--- src/rtl/victim_cache_ctl_pkg.sv ---
// rtl/victim_cache_ctl_pkg.sv - shared types and width helpers for the victim cache
// Purpose: FSM state encoding and width helpers used by victim_cache_ctl and victim_age_lru.
// Ports: none (package).
package victim_cache_ctl_pkg;

    typedef enum logic [2:0] {
        S_IDLE,
        S_LK_RESP,
        S_WB,
        S_INSERT,
        S_FLUSH_SCAN,
        S_FLUSH_WB
    } victim_state_e;

    localparam int DEF_WAYS   = 4;
    localparam int DEF_ADDR_W = 16;
    localparam int DEF_OFF_W  = 4;
    localparam int DEF_LINE_W = 128;

    // Tag is everything above the line offset.
    function automatic int tag_width(input int addr_w, input int off_w);
        return addr_w - off_w;
    endfunction

    // Way index width; never below one bit so index vectors stay legal.
    function automatic int idx_width(input int ways);
        return (ways > 1) ? $clog2(ways) : 1;
    endfunction

endpackage

--- src/rtl/victim_age_lru.sv ---
// rtl/victim_age_lru.sv - per-way age counters and oldest-way selection
// Purpose: ages every valid way on each insert, clears age on insert/touch/flush,
//          and reports the oldest way (ties resolved to the lowest index).
// Ports:
//   clk_i, rst_i     clock, synchronous active-high reset
//   valid_i          per-way valid vector (only valid ways age)
//   ins_i/ins_way_i  insert event: chosen way age 0, other valid ways +1 (saturating)
//   clr_i/clr_way_i  touch event: clear one way's age
//   clr_all_i        clear every age
//   victim_o         index of the way with the greatest age
module victim_age_lru
    import victim_cache_ctl_pkg::*;
#(
    parameter int WAYS  = DEF_WAYS,
    parameter int IDX_W = idx_width(DEF_WAYS)
) (
    input  logic             clk_i,
    input  logic             rst_i,
    input  logic [WAYS-1:0]  valid_i,
    input  logic             ins_i,
    input  logic [IDX_W-1:0] ins_way_i,
    input  logic             clr_i,
    input  logic [IDX_W-1:0] clr_way_i,
    input  logic             clr_all_i,
    output logic [IDX_W-1:0] victim_o
);

    localparam logic [IDX_W-1:0] AGE_MAX = IDX_W'(WAYS - 1);

    logic [IDX_W-1:0] age_q [WAYS];
    logic [IDX_W-1:0] age_d [WAYS];
    logic [IDX_W-1:0] best;

    always_comb begin
        for (int i = 0; i < WAYS; i++) begin
            age_d[i] = age_q[i];
            if (ins_i) begin
                if (ins_way_i == IDX_W'(i)) begin
                    age_d[i] = '0;
                end else if (valid_i[i] && age_q[i] != AGE_MAX) begin
                    age_d[i] = age_q[i] + 1'b1;
                end
            end
            if (clr_i && clr_way_i == IDX_W'(i)) begin
                age_d[i] = '0;
            end
            if (clr_all_i) begin
                age_d[i] = '0;
            end
        end
    end

    // Strict greater-than keeps the first (lowest-index) way on ties.
    always_comb begin
        victim_o = '0;
        best     = '0;
        for (int i = 0; i < WAYS; i++) begin
            if (age_q[i] > best) begin
                best     = age_q[i];
                victim_o = IDX_W'(i);
            end
        end
    end

    always_ff @(posedge clk_i) begin
        for (int i = 0; i < WAYS; i++) begin
            if (rst_i) begin
                age_q[i] <= '0;
            end else begin
                age_q[i] <= age_d[i];
            end
        end
    end

endmodule

--- src/rtl/victim_cache_ctl.sv ---
// rtl/victim_cache_ctl.sv - fully associative victim cache controller between L1 and L2
// Purpose: holds L1 evictions, serves L1 miss lookups (hit moves the line back to L1),
//          writes displaced dirty lines to L2, and flushes all dirty lines on request.
// Ports:
//   clk, rst                      clock, synchronous active-high reset
//   lk_req/lk_address             lookup request (held until lk_resp)
//   lk_resp/lk_hit/lk_rdata/lk_rdirty  one-cycle lookup response
//   ev_valid/ev_address/ev_data/ev_dirty/ev_ready  eviction handshake from L1
//   flush/flush_done              flush pulse in, completion pulse out
//   pmem_write/pmem_address/pmem_wdata/pmem_resp   L2 writeback port
module victim_cache_ctl
    import victim_cache_ctl_pkg::*;
#(
    parameter int WAYS   = DEF_WAYS,
    parameter int ADDR_W = DEF_ADDR_W,
    parameter int OFF_W  = DEF_OFF_W,
    parameter int LINE_W = DEF_LINE_W
) (
    input  logic              clk,
    input  logic              rst,
    input  logic              lk_req,
    input  logic [ADDR_W-1:0] lk_address,
    output logic              lk_resp,
    output logic              lk_hit,
    output logic [LINE_W-1:0] lk_rdata,
    output logic              lk_rdirty,
    input  logic              ev_valid,
    input  logic [ADDR_W-1:0] ev_address,
    input  logic [LINE_W-1:0] ev_data,
    input  logic              ev_dirty,
    output logic              ev_ready,
    input  logic              flush,
    output logic              flush_done,
    output logic              pmem_write,
    output logic [ADDR_W-1:0] pmem_address,
    output logic [LINE_W-1:0] pmem_wdata,
    input  logic              pmem_resp
);

    localparam int TAG_W = tag_width(ADDR_W, OFF_W);
    localparam int IDX_W = idx_width(WAYS);

    victim_state_e     state_q, state_d;
    logic [WAYS-1:0]   valid_q, valid_d;
    logic [WAYS-1:0]   dirty_q, dirty_d;
    logic [TAG_W-1:0]  tag_q  [WAYS];
    logic [LINE_W-1:0] data_q [WAYS];
    logic [IDX_W-1:0]  way_q, way_d;
    logic [TAG_W-1:0]  ev_tag_q, ev_tag_d;
    logic [LINE_W-1:0] ev_data_q, ev_data_d;
    logic              ev_dirty_q, ev_dirty_d;
    logic              ev_match_q, ev_match_d;
    logic              hit_q, hit_d;
    logic [LINE_W-1:0] rdata_q, rdata_d;
    logic              rdirty_q, rdirty_d;

    logic [TAG_W-1:0]  lk_tag, ev_tag;
    logic              lk_hit_c, ev_match_c, free_c, dirty_c, ev_wb_c;
    logic [IDX_W-1:0]  lk_way_c, ev_match_way_c, free_way_c, dirty_way_c, ev_way_c;
    logic [IDX_W-1:0]  lru_victim, lru_clr_way;
    logic              lru_clr, lru_clr_all, wr_en;
    logic              unused_offsets;

    assign lk_tag         = lk_address[ADDR_W-1:OFF_W];
    assign ev_tag         = ev_address[ADDR_W-1:OFF_W];
    assign unused_offsets = ^{lk_address[OFF_W-1:0], ev_address[OFF_W-1:0]};

    // Descending scan so the lowest matching index is the one that sticks.
    always_comb begin
        lk_hit_c       = 1'b0;
        lk_way_c       = '0;
        ev_match_c     = 1'b0;
        ev_match_way_c = '0;
        free_c         = 1'b0;
        free_way_c     = '0;
        dirty_c        = 1'b0;
        dirty_way_c    = '0;
        for (int i = WAYS - 1; i >= 0; i--) begin
            if (valid_q[i] && tag_q[i] == lk_tag) begin
                lk_hit_c = 1'b1;
                lk_way_c = IDX_W'(i);
            end
            if (valid_q[i] && tag_q[i] == ev_tag) begin
                ev_match_c     = 1'b1;
                ev_match_way_c = IDX_W'(i);
            end
            if (!valid_q[i]) begin
                free_c     = 1'b1;
                free_way_c = IDX_W'(i);
            end
            if (valid_q[i] && dirty_q[i]) begin
                dirty_c     = 1'b1;
                dirty_way_c = IDX_W'(i);
            end
        end
    end

    // A writeback is only needed when a valid dirty line of a different tag is displaced,
    // which can only happen when every way is valid (the LRU pick).
    assign ev_way_c = ev_match_c ? ev_match_way_c : (free_c ? free_way_c : lru_victim);
    assign ev_wb_c  = !ev_match_c && !free_c && dirty_q[lru_victim];

    victim_age_lru #(
        .WAYS  (WAYS),
        .IDX_W (IDX_W)
    ) u_age_lru (
        .clk_i     (clk),
        .rst_i     (rst),
        .valid_i   (valid_q),
        .ins_i     (state_q == S_INSERT),
        .ins_way_i (way_q),
        .clr_i     (lru_clr),
        .clr_way_i (lru_clr_way),
        .clr_all_i (lru_clr_all),
        .victim_o  (lru_victim)
    );

    always_comb begin
        state_d      = state_q;
        valid_d      = valid_q;
        dirty_d      = dirty_q;
        way_d        = way_q;
        ev_tag_d     = ev_tag_q;
        ev_data_d    = ev_data_q;
        ev_dirty_d   = ev_dirty_q;
        ev_match_d   = ev_match_q;
        hit_d        = hit_q;
        rdata_d      = rdata_q;
        rdirty_d     = rdirty_q;
        lru_clr      = 1'b0;
        lru_clr_way  = lk_way_c;
        lru_clr_all  = 1'b0;
        wr_en        = 1'b0;
        lk_resp      = 1'b0;
        lk_hit       = 1'b0;
        lk_rdata     = '0;
        lk_rdirty    = 1'b0;
        ev_ready     = 1'b0;
        flush_done   = 1'b0;
        pmem_write   = 1'b0;
        pmem_address = '0;
        pmem_wdata   = '0;

        case (state_q)
            S_IDLE: begin
                // Ready only when the eviction would actually be taken this cycle.
                ev_ready = !flush && !lk_req;
                if (flush) begin
                    state_d = S_FLUSH_SCAN;
                end else if (lk_req) begin
                    hit_d    = lk_hit_c;
                    rdata_d  = lk_hit_c ? data_q[lk_way_c] : '0;
                    rdirty_d = lk_hit_c && dirty_q[lk_way_c];
                    if (lk_hit_c) begin
                        // Line moves to L1, so the entry is released immediately.
                        valid_d[lk_way_c] = 1'b0;
                        dirty_d[lk_way_c] = 1'b0;
                        lru_clr           = 1'b1;
                    end
                    state_d = S_LK_RESP;
                end else if (ev_valid) begin
                    way_d      = ev_way_c;
                    ev_tag_d   = ev_tag;
                    ev_data_d  = ev_data;
                    ev_dirty_d = ev_dirty;
                    ev_match_d = ev_match_c;
                    state_d    = ev_wb_c ? S_WB : S_INSERT;
                end
            end
            S_LK_RESP: begin
                lk_resp   = 1'b1;
                lk_hit    = hit_q;
                lk_rdata  = rdata_q;
                lk_rdirty = rdirty_q;
                state_d   = S_IDLE;
            end
            S_WB: begin
                pmem_write   = 1'b1;
                pmem_address = {tag_q[way_q], {OFF_W{1'b0}}};
                pmem_wdata   = data_q[way_q];
                if (pmem_resp) begin
                    state_d = S_INSERT;
                end
            end
            S_INSERT: begin
                wr_en          = 1'b1;
                valid_d[way_q] = 1'b1;
                dirty_d[way_q] = ev_dirty_q || (ev_match_q && dirty_q[way_q]);
                state_d        = S_IDLE;
            end
            S_FLUSH_SCAN: begin
                if (dirty_c) begin
                    way_d   = dirty_way_c;
                    state_d = S_FLUSH_WB;
                end else begin
                    valid_d     = '0;
                    dirty_d     = '0;
                    lru_clr_all = 1'b1;
                    flush_done  = 1'b1;
                    state_d     = S_IDLE;
                end
            end
            S_FLUSH_WB: begin
                pmem_write   = 1'b1;
                pmem_address = {tag_q[way_q], {OFF_W{1'b0}}};
                pmem_wdata   = data_q[way_q];
                if (pmem_resp) begin
                    dirty_d[way_q] = 1'b0;
                    state_d        = S_FLUSH_SCAN;
                end
            end
            default: begin
                state_d = S_IDLE;
            end
        endcase
    end

    always_ff @(posedge clk) begin
        if (rst) begin
            state_q    <= S_IDLE;
            valid_q    <= '0;
            dirty_q    <= '0;
            way_q      <= '0;
            ev_tag_q   <= '0;
            ev_data_q  <= '0;
            ev_dirty_q <= 1'b0;
            ev_match_q <= 1'b0;
            hit_q      <= 1'b0;
            rdata_q    <= '0;
            rdirty_q   <= 1'b0;
        end else begin
            state_q    <= state_d;
            valid_q    <= valid_d;
            dirty_q    <= dirty_d;
            way_q      <= way_d;
            ev_tag_q   <= ev_tag_d;
            ev_data_q  <= ev_data_d;
            ev_dirty_q <= ev_dirty_d;
            ev_match_q <= ev_match_d;
            hit_q      <= hit_d;
            rdata_q    <= rdata_d;
            rdirty_q   <= rdirty_d;
        end
    end

    // Line storage needs no reset: valid bits gate every use.
    always_ff @(posedge clk) begin
        if (wr_en) begin
            tag_q[way_q]  <= ev_tag_q;
            data_q[way_q] <= ev_data_q;
        end
    end

endmodule
--- config.mk ---
export PLATFORM = asap7
export DESIGN_NAME = victim_cache_ctl
export DESIGN_NICKNAME = d
export VERILOG_FILES = /design/src/rtl/victim_cache_ctl_pkg.sv /design/src/rtl/victim_age_lru.sv /design/src/rtl/victim_cache_ctl.sv
export SDC_FILE = /design/constraint.sdc
export NUM_CORES = 1
export LEC_CHECK = 0
export ABC_CLOCK_PERIOD_IN_PS = 280
export BUFFER_PORTS_ARGS = -buffer_cell BUFx2_ASAP7_75t_R
export CELL_PAD_IN_SITES_DETAIL_PLACEMENT = 2
export CELL_PAD_IN_SITES_GLOBAL_PLACEMENT = 2
export CORE_MARGIN = 1.5
export CORE_UTILIZATION = 36
export CORNER = BC
export DETAILED_ROUTE_END_ITERATION = 8
export PLACE_DENSITY = 0.89
export SETUP_SLACK_MARGIN = 15.0
export SYNTH_ARGS = -nofsm -noshare
export SYNTH_HDL_FRONTEND = slang
export SYNTH_SLANG_ARGS = --single-unit
--- constraint.sdc ---
# times in ps, capacitances in fF
create_clock -name clk -period 280 [get_ports clk]
set_clock_uncertainty 20 [all_clocks]
set_input_delay 42 -clock clk [delete_from_list [all_inputs] [get_ports clk]]
set_output_delay 42 -clock clk [all_outputs]
set_load 2 [all_outputs]
### Word-level counts from Yosys, hierarchy flattened

Memories as Yosys holds them, arrays and structs flattened. A register that Yosys moved wholly into a read port is not among the register bits.
Cells that the tools add are included.

| storage, ports and cells | value |
|---|---|
| register bits | 285 |
| memory bits (writable) | 568 |
| logic and storage cells | 240 |
| memories kept | 3 |

| operators by class | value |
|---|---|
| $add $sub $neg | 4 |
| $lt $le $gt $ge | 9 |
| eq/ne operators | 33 |
| multiplexer cells | 123 |
| bitwise logic cells | 12 |
| reduce and logical (&&, ||, !) cells | 45 |

Memories:

| memory | words | width | read ports | clocked after memory_dff | wr ports | line | RTL |
|---|---|---|---|---|---|---|---|
| data_q | 4 | 128 | 2 | 1 | 1 | victim_cache_ctl.sv:47 | `logic [LINE_W-1:0] data_q [WAYS];` |
| tag_q | 4 | 12 | 5 | 1 | 1 | victim_cache_ctl.sv:46 | `logic [TAG_W-1:0] tag_q [WAYS];` |
| u_age_lru.age_q | 4 | 2 | 4 | 0 | 4 | victim_age_lru.sv:30 | `logic [IDX_W-1:0] age_q [WAYS];` |

Operator list:

| kind | count |
|---|---|
| two-way mux 128 bit | 3 |
| two-way mux 2 bit | 55 |
| equality test 12 bit | 8 |
| two-way mux 1 bit | 40 |
| two-way mux 4 bit | 8 |
| logical AND 1 bit | 27 |
| inequality test 2 bit, second input constant | 13 |
| two-way mux 3 bit | 6 |
| two-way mux 16 bit | 1 |
| case mux 4 bit (4 select lines) | 1 |
| bitwise AND 4 bit | 3 |
| case mux 3 bit (4 select lines) | 1 |
| case mux 4 bit (3 select lines) | 1 |
| AND reduction 5 bit | 2 |
| < comparator 2 x 3 -> 1 bit, second input constant | 3 |
| adder 2 x 1 -> 2 bit, second input constant | 4 |
| equality test 2 bit, second input constant | 4 |
| inverter 4 bit | 2 |
| binary-select mux 1 bit (select 2 bit) | 3 |
| equality test 3 x 2 -> 1 bit, second input constant | 2 |
| equality test 3 bit, second input constant | 2 |
| greater-than comparator 2 bit | 3 |
| AND reduction 3 bit | 2 |
| AND reduction 6 bit | 1 |
| other kinds (20) | 31 |

### Logic depth before layout (Yosys ltp)

Gate-level depths: netlist of run 1.
An unclocked memory read counts as a cell.

| logic depth | value |
|---|---|
| word-level depth | 17 |
| mapped depth | 11 |
| mapped depth without buffers | 7 |

### Modules after synthesis

From an unflattened synthesis of run 1, not the netlist that was laid out.

| second synthesis, totals | value |
|---|---|
| cell total of the unflattened synthesis | 4856 |
| area, all modules | 644.713 µm² |

By module, submodules not included:

| module | times used | cells each | area an instance (µm²) | sequential area each (µm²) |
|---|---|---|---|---|
| victim_cache_ctl | 1 | 4785 | 636.213 | 246.985 |
| victim_age_lru | 1 | 71 | 8.500 | 2.333 |

### Least setup slack after synthesis of run 1

OpenSTA, ideal clock, no wires.

| timing | value |
|---|---|
| path type | in2reg |
| start point | input port lk_address[10] |
| end point | register rdata_q[38] |
| data arrival time | 261.5 ps |
| slack | -14.7 ps |
| stages on the path | 9 |
| buffers on the path | 3 |
| path through | BUFx2 > XNOR2x2 > OR4x1 > OR4x1 > OR4x1 > BUFx3 > BUFx2 > OA211x2 > AOI221x1 |

| between the ends | value |
|---|---|
| cells in the longest elaborated chain, start to end | 8 |
| elaborated cells on any way between the ends | 18 |

Ends and longest elaborated chain:

| what | line | RTL |
|---|---|---|
| start: declaration | victim_cache_ctl.sv:22 | `input logic [ADDR_W-1:0] lk_address,` |
| equality test 12 bit | victim_cache_ctl.sv:79 | `if (valid_q[i] && tag_q[i] == lk_tag) begin` |
| logical AND 1 bit | victim_cache_ctl.sv:79 |  |
| two-way mux 2 bit (4 in series) | victim_cache_ctl.sv:79 |  |
| memory read (4 x 128 bit) | -- |  |
| two-way mux 128 bit * | victim_cache_ctl.sv:152 | `rdata_d = lk_hit_c ? data_q[lk_way_c] : '0;` |
| end signal: assignment | victim_cache_ctl.sv:241 | `rdata_q <= rdata_d;` |
| end: declaration | victim_cache_ctl.sv:54 | `logic [LINE_W-1:0] rdata_q, rdata_d;` |

Mark *: on every way between the ends. The rest lies on a longest branch, timed or not.
A chain may end at the register's enable or synchronous reset.

==> impl_metrics.toml, run 1 <==
[outcome]
status = "complete, but fails checks"
failed_checks = "negative setup slack"

[layout]
drive_gt1_share_pct = 49.2
fill_cells = 10725
final_cells = 6800
n_antenna_cell = 0
seq_area_um2 = 249
utilization_pct = 45.9
multi_input_area_um2 = 383
final_cell_area_um2 = 853
area_delta_synth_final_pct = 26.3
nets = 6533

[clocking]
cts_made_buffers = 47
h-tree-depth = 2
cts-root-buf = "BUFx16f"
clk_latency_ps = 83
clockBufferDepth = 3
cts_tree = "built"
clkTransAtPathRegs_ps = 19
clkSinkCount = 855

[synthesis]
synthAdderAreaFrac_pct = 0.0194
synth-xor-area-share_pct = 2.14
synthCells = 5265
synthArstFlopShare_pct = 0
ys_seq_elements = 855
yosysMostFrequentCell = "DFFHQNx1"
yosysTopAreaCell = "DFFHQNx1"
synth_top_area_share_pct = 36.9
synth_common_cells = "855 x DFFHQNx1, 596 x NAND2x1, 570 x OA211x2"
synth-simple-area-share_pct = 20.3
synthesis.area_um2 = 675
synth_area_leaders = "DFFHQNx1 37%, OA211x2 9.8%, NAND2x1 7.7%"
synth_comb_area_leader = "compound AO/OA/AOI/OAI gates"
synthFlopType = "DFFHQNx1"
yosys_warnings = 1
seq_area_frac_synth_pct = 36.9
synth.distinct_cells = 43
synth_compound_area_share_pct = 32.6
avgSynthCellArea_um2 = 0.128

[timing]
setup_ws_ps = -73.2
fin_hold_ws_ps = 7.16
setup_viol = 516
finalMaxSlewViolations = 0
grt_setup_unrepaired = "true"
clock.fmax_ghz = 2.83
fin_crit_ps = 353
post-route-period-util_pct = 126
timing_hold_violations_final = 0
worst_pin_slew_ps = 208
max-slew-margin-rel_pct = 35.0

[floorplan]
die_area_um2 = 2140
ios = 445
start_util_pct = 36.4
rows = 159
core_um2 = 1860
die_h_um = 46.3
die_x_um = 46.3

[setup_path]
crit_end = "pmem_wdata[28]"
crit_type = "flip-flop to output pin"
reg2reg_to = "rdata_q[85]"
worstPathArrival_ps = 291
critPathSlowestCell = "DFFHQNx2"
cp_slowest_stage_delay_ps = 46
path_cells = "BUFx3 -> BUFx6f -> BUFx12f -> BUFx12f -> OA211x2 -> OA21x2 -> BUFx3"
startpoint_type = "flip-flop"
timing.rr.start = "tag_q[2][5]"
rrSetupSlack_ps = -67
cp-end-kind = "output pin"
reg2regPathDepth = 9
critPathMaxFanout = 25
critPathRequiredTime_ps = 218

[place]
place_inst = 5959
place.gp.congestion = 0.615
port-buffer-count = 432
post-place-ws_ps = -47.4
dp_hpwl_mm = 16.6
place_area_um2 = 724

[run]
maxCapViolations = 0

[routing]
wl_m4_mm = 3.75
drc = 0
ant_nets = 0
dr.pass1.iters = 6
drt-wirelength-per-cell_um = 4.54
dr_wl_m3_mm = 16.2
viasPerCell = 9.15
drt-m2-wl_mm = 9.77
drt_iter0_drc = 1446
vias = 62233
wl_mm = 30.8

[hold_path]
hold_class = "input port to flip-flop"

[power_and_ir_drop]
switching_share_pct = 32.0
intPower_mw = 12.2
p_leak_nw = 669
p_switching_mw = 5.72
pwr_density_cell_nw_per_um2 = 21000
clkPwrFrac_pct = 25.8
power_frac_seq_pct = 40.6
pwr-share-comb_pct = 33.5
peakVddDrop_mv = 11.9

[global_route]
grt-ovfl-total = 0
grt_pass1_wl_mm = 37.7
grt_pass1_vias = 54999
grt_max_degree = 73
track_usage_pct = 14.3
[power groups by stage]
stage	clock network (mW)	logic, mW	registers, mW
after detailed placement	0	4.70	7.33
after CTS	4.55	5.11	7.17
final	4.62	6.00	7.27
after global routing	4.71	6.13	7.30
after global placement	0	4.61	7.30
after floorplan	0	3.84	7.14
[cells in the final DEF, fill, tap and decap left out, drive strengths merged, types with 6 or more instances in the layout]
master  instances
AND3          296
AOI211          7
OAI22           8
NOR2          152
OR3           142
NAND2         596
OR5             6
INV           327
AND4           20
OA211         570
AND5            9
AND2          154
OA21          303
XOR2           51
AOI21         428
BUF          1667
XNOR2          39
AOI22           9
OR2           142
DFFHQN        855
AO21          418
AOI221        138
OR4            20
[cell type report]
cell class / count / share of cell area, %
flip-flops and latches: 855 / 29.2
multi-input cells: 3546 / 44.9
clock buffers: 75 / 3.00
inverters: 320 / 1.66
tie cells: 4 / 0.0205
repair buffers: 1592 / 19.7
well taps: 398 / 1.36
clock inverters: 10 / 0.209
[per-stage QoR]
stage / setup TNS (ps) / total power [mW]
2_1_floorplan: -405 / 11.0
3_3_place_gp: -5325 / 11.9
3_5_place_dp: -5721 / 12.0
4_1_cts: -16870 / 16.8
5_1_grt: -24071 / 18.1
6_report: -20361 / 17.9
[critical path, delay by kind of cell (launching register included)]
kind / cells / cell delay [ps]
compound gates: 2 / 62
flops: 1 / 46
buf+inv: 5 / 82
[per-layer routing]
layer | share of wire (%) | vias to the layer above | GRT usage (%)
M1 | - | 20551 | -
M2 | 32 | 35365 | 30.6
M3 | 53 | 5487 | 32.0
M4 | 12 | 822 | 3.84
M5 | 3.6 | 8 | 2.12
M6 | 0.026 | 0 | 0
M7 | 0 | - | 0
[flip-flops by register name (all words and copies together), names as in the netlist, named ones only]
signal	flops
data_q	512
ev_data_q	128
rdata_q	128
tag_q	48
ev_tag_q	12
u_age_lru.age_q	8
dirty_q	4
valid_q	4
state_q	3
way_q	2
ev_dirty_q	1
ev_match_q	1
hit_q	1
rdirty_q	1
[logic make-up (layout without fill, tap and decap cells)]
| logic type | after synthesis | count (layout) |
|---|---|---|
| other cells | 1 | 4 |
| simple gates | 1546 | 1546 |
| flops | 855 | 855 |
| buf+inv | 863 | 1997 |
| xor+xnor | 90 | 90 |
| fa+ha+maj | 1 | 1 |
| compound gates | 1909 | 1909 |
[worst min-delay path by stage]
stage                         from             end  slack, ps  cells past startpoint
floorplan            data_q[2][18]   data_q[2][18]         17                      1
global placement    data_q[2][109]  data_q[2][109]         18                      1
detailed placement   data_q[2][15]   data_q[2][15]         19                      1
CTS                    ev_data[83]   ev_data_q[83]       0.05                      6
global route           ev_data[46]   ev_data_q[46]          4                      5
finish               ev_address[9]     ev_tag_q[5]          7                      5
[repair_timing]
item                       in CTS  in global routing
pin swaps                      15                106
gates resized for setup       237                662
setup buffers                   8                 68
setup endpoints to repair     432                964
hold endpoints to repair      179                  0
hold buffers                  597                  0
gates cloned                   11                 72
(Power assumes the default switching activity.)
==> run 2: changes to the inputs <==
--- a/config.mk
+++ b/config.mk
@@ -13,7 +13,8 @@
 export CORE_UTILIZATION = 36
 export CORNER = BC
 export DETAILED_ROUTE_END_ITERATION = 8
-export PLACE_DENSITY = 0.89
+export PLACE_DENSITY = 0.76
+export RECOVER_POWER = 50
 export SETUP_SLACK_MARGIN = 15.0
 export SYNTH_ARGS = -nofsm -noshare
 export SYNTH_HDL_FRONTEND = slang
==> run 2 against run 1 <==
Against the previous run:
- global-route usage shrank 0.44 points
- hold slack better by 5.3 ps
- largest cell class unchanged
- maximum frequency is 2.0% higher
- flip-flop and latch count unchanged
- register-to-register slack improved by 13 ps
- the run still ends with negative setup slack unresolved
- final area is 3.1% lower
- sequential power decreased by 1%
- first-iteration DRC count shrank 19%
==> impl_metrics.toml, run 2 (synthesis gave the netlist of run 1 again) <==
[setup_path]
path_cells = "INVx6 -> BUFx12f -> OA211x2 -> OA21x2 -> BUFx2"
crit_type = "flip-flop to output pin"
cp-end-kind = "output pin"
worstPathArrival_ps = 284
critPathSlowestCell = "DFFHQNx2"
startpoint_type = "flip-flop"
critPathMaxFanout = 27
cp_slowest_stage_delay_ps = 53
critPathRequiredTime_ps = 218

[routing]
dr.pass1.iters = 5
vias = 58586
viasPerCell = 8.57
wl_mm = 26.4
wl_m4_mm = 2.29
drt-m2-wl_mm = 9.81
dr_wl_m3_mm = 13.7
drt-wirelength-per-cell_um = 3.85
drt_iter0_drc = 1170
ant_nets = 0
drc = 0

[floorplan]
ios = 445
die_h_um = 46.3
start_util_pct = 36.4
core_um2 = 1860
die_x_um = 46.3
rows = 159
die_area_um2 = 2140

[layout]
final_common_cell = "BUFx2"
area_delta_synth_final_pct = 22.4
top_regs = "data_q (512), ev_data_q (128), rdata_q (128)"
final_cell_mix = "1023 x BUFx2, 849 x DFFHQNx1, 589 x NAND2x1"
largest_reg_flops = 512
nets = 6568
n_antenna_cell = 0
largest-register = "data_q"
utilization_pct = 44.5
drive_gt1_share_pct = 47.1

[timing]
worst_pin_slew_ps = 191
setup_viol = 953
clock.fmax_ghz = 2.89
grt_setup_unrepaired = "true"
finalMaxSlewViolations = 0
fin_crit_ps = 346
fin_hold_ws_ps = 12.5
max-slew-margin-rel_pct = 40.4
setup_ws_ps = -66.2
post-route-period-util_pct = 124
setup-tns-final_ps = -33029
timing_hold_violations_final = 0

[place]
dp_hpwl_mm = 16.4
port-buffer-count = 432
place.gp.congestion = 0.595
post-place-ws_ps = -49.8

[power_and_ir_drop]
pwr-share-comb_pct = 31.4
intPower_mw = 12.0
clkPwrFrac_pct = 27.0
pwr_density_cell_nw_per_um2 = 20900
p_switching_mw = 5.29
peakVddDrop_mv = 8.90
p_leak_nw = 618
power_frac_seq_pct = 41.7
switching_share_pct = 30.7

[clocking]
clk_latency_ps = 80
clockBufferDepth = 3
h-tree-depth = 2
clkSinkCount = 855
cts_tree = "built"
cts_made_buffers = 49
clkTransAtPathRegs_ps = 17
cts-root-buf = "BUFx16f"

[hold_path]
hold_class = "input port to flip-flop"

[run]
maxCapViolations = 0

[outcome]
failed_checks = "negative setup slack"
status = "complete, but fails checks"

[global_route]
grt_max_degree = 77
grt_pass1_vias = 54368
track_usage_pct = 13.8
grt-ovfl-total = 0
grt_pass1_wl_mm = 36.5
==> run 2: per-layer routing <==
| layer | global-route usage (%) | vias to the layer above | share of wire, % |
|---|---|---|---|
| M7 | 0 | - | 0 |
| M2 | 30.9 | 34016 | 37 |
| M5 | 1.94 | 2 | 2.1 |
| M3 | 30.7 | 3502 | 52 |
| M1 | - | 20624 | - |
| M4 | 3.00 | 440 | 8.7 |
| M6 | 0 | 2 | 0 |
==> run 2: worst paths after layout <==
| path | slack (ps) | to | start | cells after the start |
|---|---|---|---|---|
| setup / recovery | -66 | pmem_wdata[47] | flip-flop | 5 |
| hold / removal | 12 | ev_data_q[94] | ev_data[94] | 6 |
| setup reg to reg | -54 | rdata_q[30] | tag_q[2][5] | 10 |
| hold reg to reg | 19 | data_q[2][65] | data_q[2][65] | 1 |
==> run 2: critical path, delay by kind of cell (launching register included) <==
kind            cells  cell delay, ps
buf+inv             3              64
compound gates      2              57
flops               1              53
==> run 2: power by group through the flow <==
stage	Combinational, mW	Sequential (mW)	Clock, mW
2_1_floorplan	3.84	7.14	0
3_3_place_gp	4.65	7.32	0
3_5_place_dp	4.71	7.34	0
4_1_cts	5.16	7.17	4.65
5_1_grt	5.60	7.24	4.78
6_report	5.41	7.19	4.65
==> run 2: layout make-up <==
type,instances,area (um2)
fill,11353,1030
multi-input combinational,3546,373
sequential,855,249
timing repair buffer,1625,150
clock buffer,77,25.9
inverter,320,14.2
tap,398,11.6
clock inverter,13,2.13
tie,4,0.175
==> run 2: what timing repair did <==
action / CTS / global route
setup buffers: 27 / 35
endpoints found under the hold margin: 182 / 0
hold buffers: 686 / 0
endpoints found under the setup margin: 660 / 971
gates resized for setup: 160 / 189
cloned: 8 / 15
pin swaps: 8 / 25
==> run 2: per-stage QoR <==
stage                     area [um2]  std cells  power [mW]
final                            827       6838        17.3
after global routing             827       6838        17.6
after CTS                        815       6788        17.0
after detailed placement         726       5977        12.1
after global placement           726       5977        12.0
after floorplan                  678       5268        11.0
==> run 3: changes to the inputs <==
--- a/config.mk
+++ b/config.mk
@@ -9,6 +9,7 @@
 export BUFFER_PORTS_ARGS = -buffer_cell BUFx2_ASAP7_75t_R
 export CELL_PAD_IN_SITES_DETAIL_PLACEMENT = 2
 export CELL_PAD_IN_SITES_GLOBAL_PLACEMENT = 2
+export CORE_ASPECT_RATIO = 1.2
 export CORE_MARGIN = 1.5
 export CORE_UTILIZATION = 36
 export CORNER = BC
@@ -16,6 +17,7 @@
 export PLACE_DENSITY = 0.76
 export RECOVER_POWER = 50
 export SETUP_SLACK_MARGIN = 15.0
+export SLEW_MARGIN = 40
 export SYNTH_ARGS = -nofsm -noshare
 export SYNTH_HDL_FRONTEND = slang
 export SYNTH_SLANG_ARGS = --single-unit
==> run 3 against run 2 <==
Against the previous run:
- the flow still finishes with violations (negative setup slack)
- sequential power is essentially flat
- clock power shrank 6.7%
- maximum frequency shrank 0.48%
- critical path type unchanged
- largest power group unchanged
==> impl_metrics.toml, run 3 (synthesis gave the netlist of run 1 again) <==
[power_and_ir_drop]
pwr_density_cell_nw_per_um2 = 20600
intPower_mw = 11.8
power.total_mw = 17.1
power_frac_seq_pct = 42.0
peakVddDrop_mv = 8.10
pwr-share-comb_pct = 32.6
p_switching_mw = 5.27
clkPwrFrac_pct = 25.4
p_leak_nw = 623
switching_share_pct = 30.8

[setup_path]
startpoint_type = "flip-flop"
crit_type = "flip-flop to output pin"
worstPathArrival_ps = 286
timing.rr.start = "state_q[1]"
reg2regPathDepth = 8
cp-end-kind = "output pin"
reg2reg_to = "data_q[2][30]"
rrSetupSlack_ps = -49
critPathRequiredTime_ps = 218
critPathMaxFanout = 32

[clocking]
cts-root-buf = "BUFx16f"
clkSinkCount = 855
clk_latency_ps = 79
clockBufferDepth = 3
cts_tree = "built"
clkTransAtPathRegs_ps = 15
cts_made_buffers = 47
h-tree-depth = 2

[timing]
grt_setup_unrepaired = "true"
timing_hold_violations_final = 0
fin_crit_ps = 348
setup_ws_ps = -67.9
worst_pin_slew_ps = 228
post-route-period-util_pct = 124
clock.fmax_ghz = 2.87
max-slew-margin-rel_pct = 28.8
finalMaxSlewViolations = 0
setup_viol = 928
fin_hold_ws_ps = 11.9

[layout]
area_delta_synth_final_pct = 22.9
final_cells = 6832
n_antenna_cell = 0
nets = 6527
top_regs = "data_q (512), ev_data_q (128), rdata_q (128)"
largest_reg_flops = 512
largest-register = "data_q"
fill_cells = 11373
final_common_cell = "BUFx2"
utilization_pct = 44.4
final_cell_mix = "927 x BUFx2, 852 x DFFHQNx1, 570 x OA211x2"
multi_input_area_um2 = 377
seq_area_um2 = 249
drive_gt1_share_pct = 47.4

[outcome]
status = "complete, but fails checks"
failed_checks = "negative setup slack"

[global_route]
grt_max_degree = 90
grt_pass1_wl_mm = 35.9
grt_pass1_vias = 54344
grt-ovfl-total = 0
track_usage_pct = 13.7

[routing]
viasPerCell = 8.51
wl_m4_mm = 2.11
drc = 0
wl_mm = 26.1
ant_nets = 0
drt-wirelength-per-cell_um = 3.82
dr.pass1.iters = 4
vias = 58143
dr_wl_m3_mm = 13.8
drt-m2-wl_mm = 9.45
drt_iter0_drc = 1052

[floorplan]
start_util_pct = 36.2
die_x_um = 42.5
core_um2 = 1870
die_area_um2 = 2150
ios = 445
die_h_um = 50.4
rows = 175

[place]
place_inst = 6008
post-place-ws_ps = -43.2
port-buffer-count = 432
place.gp.congestion = 0.599
dp_hpwl_mm = 16.4

[run]
maxCapViolations = 0

[hold_path]
min_delay_path_depth = 5
holdPathEnd = "ev_tag_q[5]"
hold_class = "input port to flip-flop"
worstHoldStart = "ev_address[9]"
==> run 3: cell types whose count changed in the layout (fill, tap and decap cells not counted), moves of 4 or more <==
cell	change
BUFx2	-96
BUFx16f	+4
NAND2x2	+20
BUFx3	+47
BUFx12f	+7
BUFx4f	-4
NAND2x1	-20
NOR2x2	+31
NOR2x1	-31
BUFx12	-7
==> run 3: through the flow <==
| step | setup TNS, ps | instance area (um2) |
|---|---|---|
| 6_report | -26349 | 830 |
| 3_5_place_dp | -5521 | 727 |
| 2_1_floorplan | -405 | 678 |
| 3_3_place_gp | -5376 | 727 |
| 4_1_cts | -17559 | 812 |
| 5_1_grt | -32713 | 830 |
==> run 3: how the worst max path moves through the flow <==
stage / to / start / slack, ps
3_3_place_gp: rdata_q[40] / lk_address[7] / -45
2_1_floorplan: rdirty_q / lk_address[11] / -7
3_5_place_dp: dirty_q[2] / lk_address[9] / -43
4_1_cts: pmem_wdata[49] / flip-flop / -60
5_1_grt: pmem_wdata[47] / state_q[0] / -69
6_report: pmem_wdata[21] / flip-flop / -68
==> run 3: what timing repair did <==
item                       4_1_cts  5_1_grt
resized for setup              238      248
hold endpoints to repair       213        0
setup endpoints to repair      526      988
hold buffers                   647        0
pin swaps                       32       16
gates cloned                    12       23
setup buffers                   16       43
==> run 3: critical path, cell delays in order, from the launching register on <==
cell,delay (ps)
DFFHQNx3,58
BUFx12f,20
BUFx24,22
NAND2x2,22
OA211x2,22
OA21x2,17
BUFx3,14
==> run 3: routing by layer <==
| metal | track usage, % | up-vias |
|---|---|---|
| M3 | 31.0 | 3299 |
| M7 | 0 | - |
| M5 | 2.46 | 2 |
| M4 | 2.64 | 455 |
| M6 | 0 | 0 |
| M1 | - | 20537 |
| M2 | 29.6 | 33850 |
==> run 3: layout make-up <==
cell class,instances,share of cell area [%]
Inverter,320,1.70
Timing Repair Buffer,1586,18.3
Multi-Input combinational cell,3546,45.4
Sequential cell,855,30.1
Clock buffer,74,2.88
Tie cell,4,0.0211
Tap cell,438,1.54
Clock inverter,9,0.165
==> run 3: power groups by stage <==
stage / Combinational (mW) / Clock, mW / Sequential [mW]
final: 5.57 / 4.34 / 7.19
after global routing: 5.76 / 4.47 / 7.23
after CTS: 5.17 / 4.34 / 7.17
after detailed placement: 4.74 / 0 / 7.33
after global placement: 4.68 / 0 / 7.31
after floorplan: 3.84 / 0 / 7.14
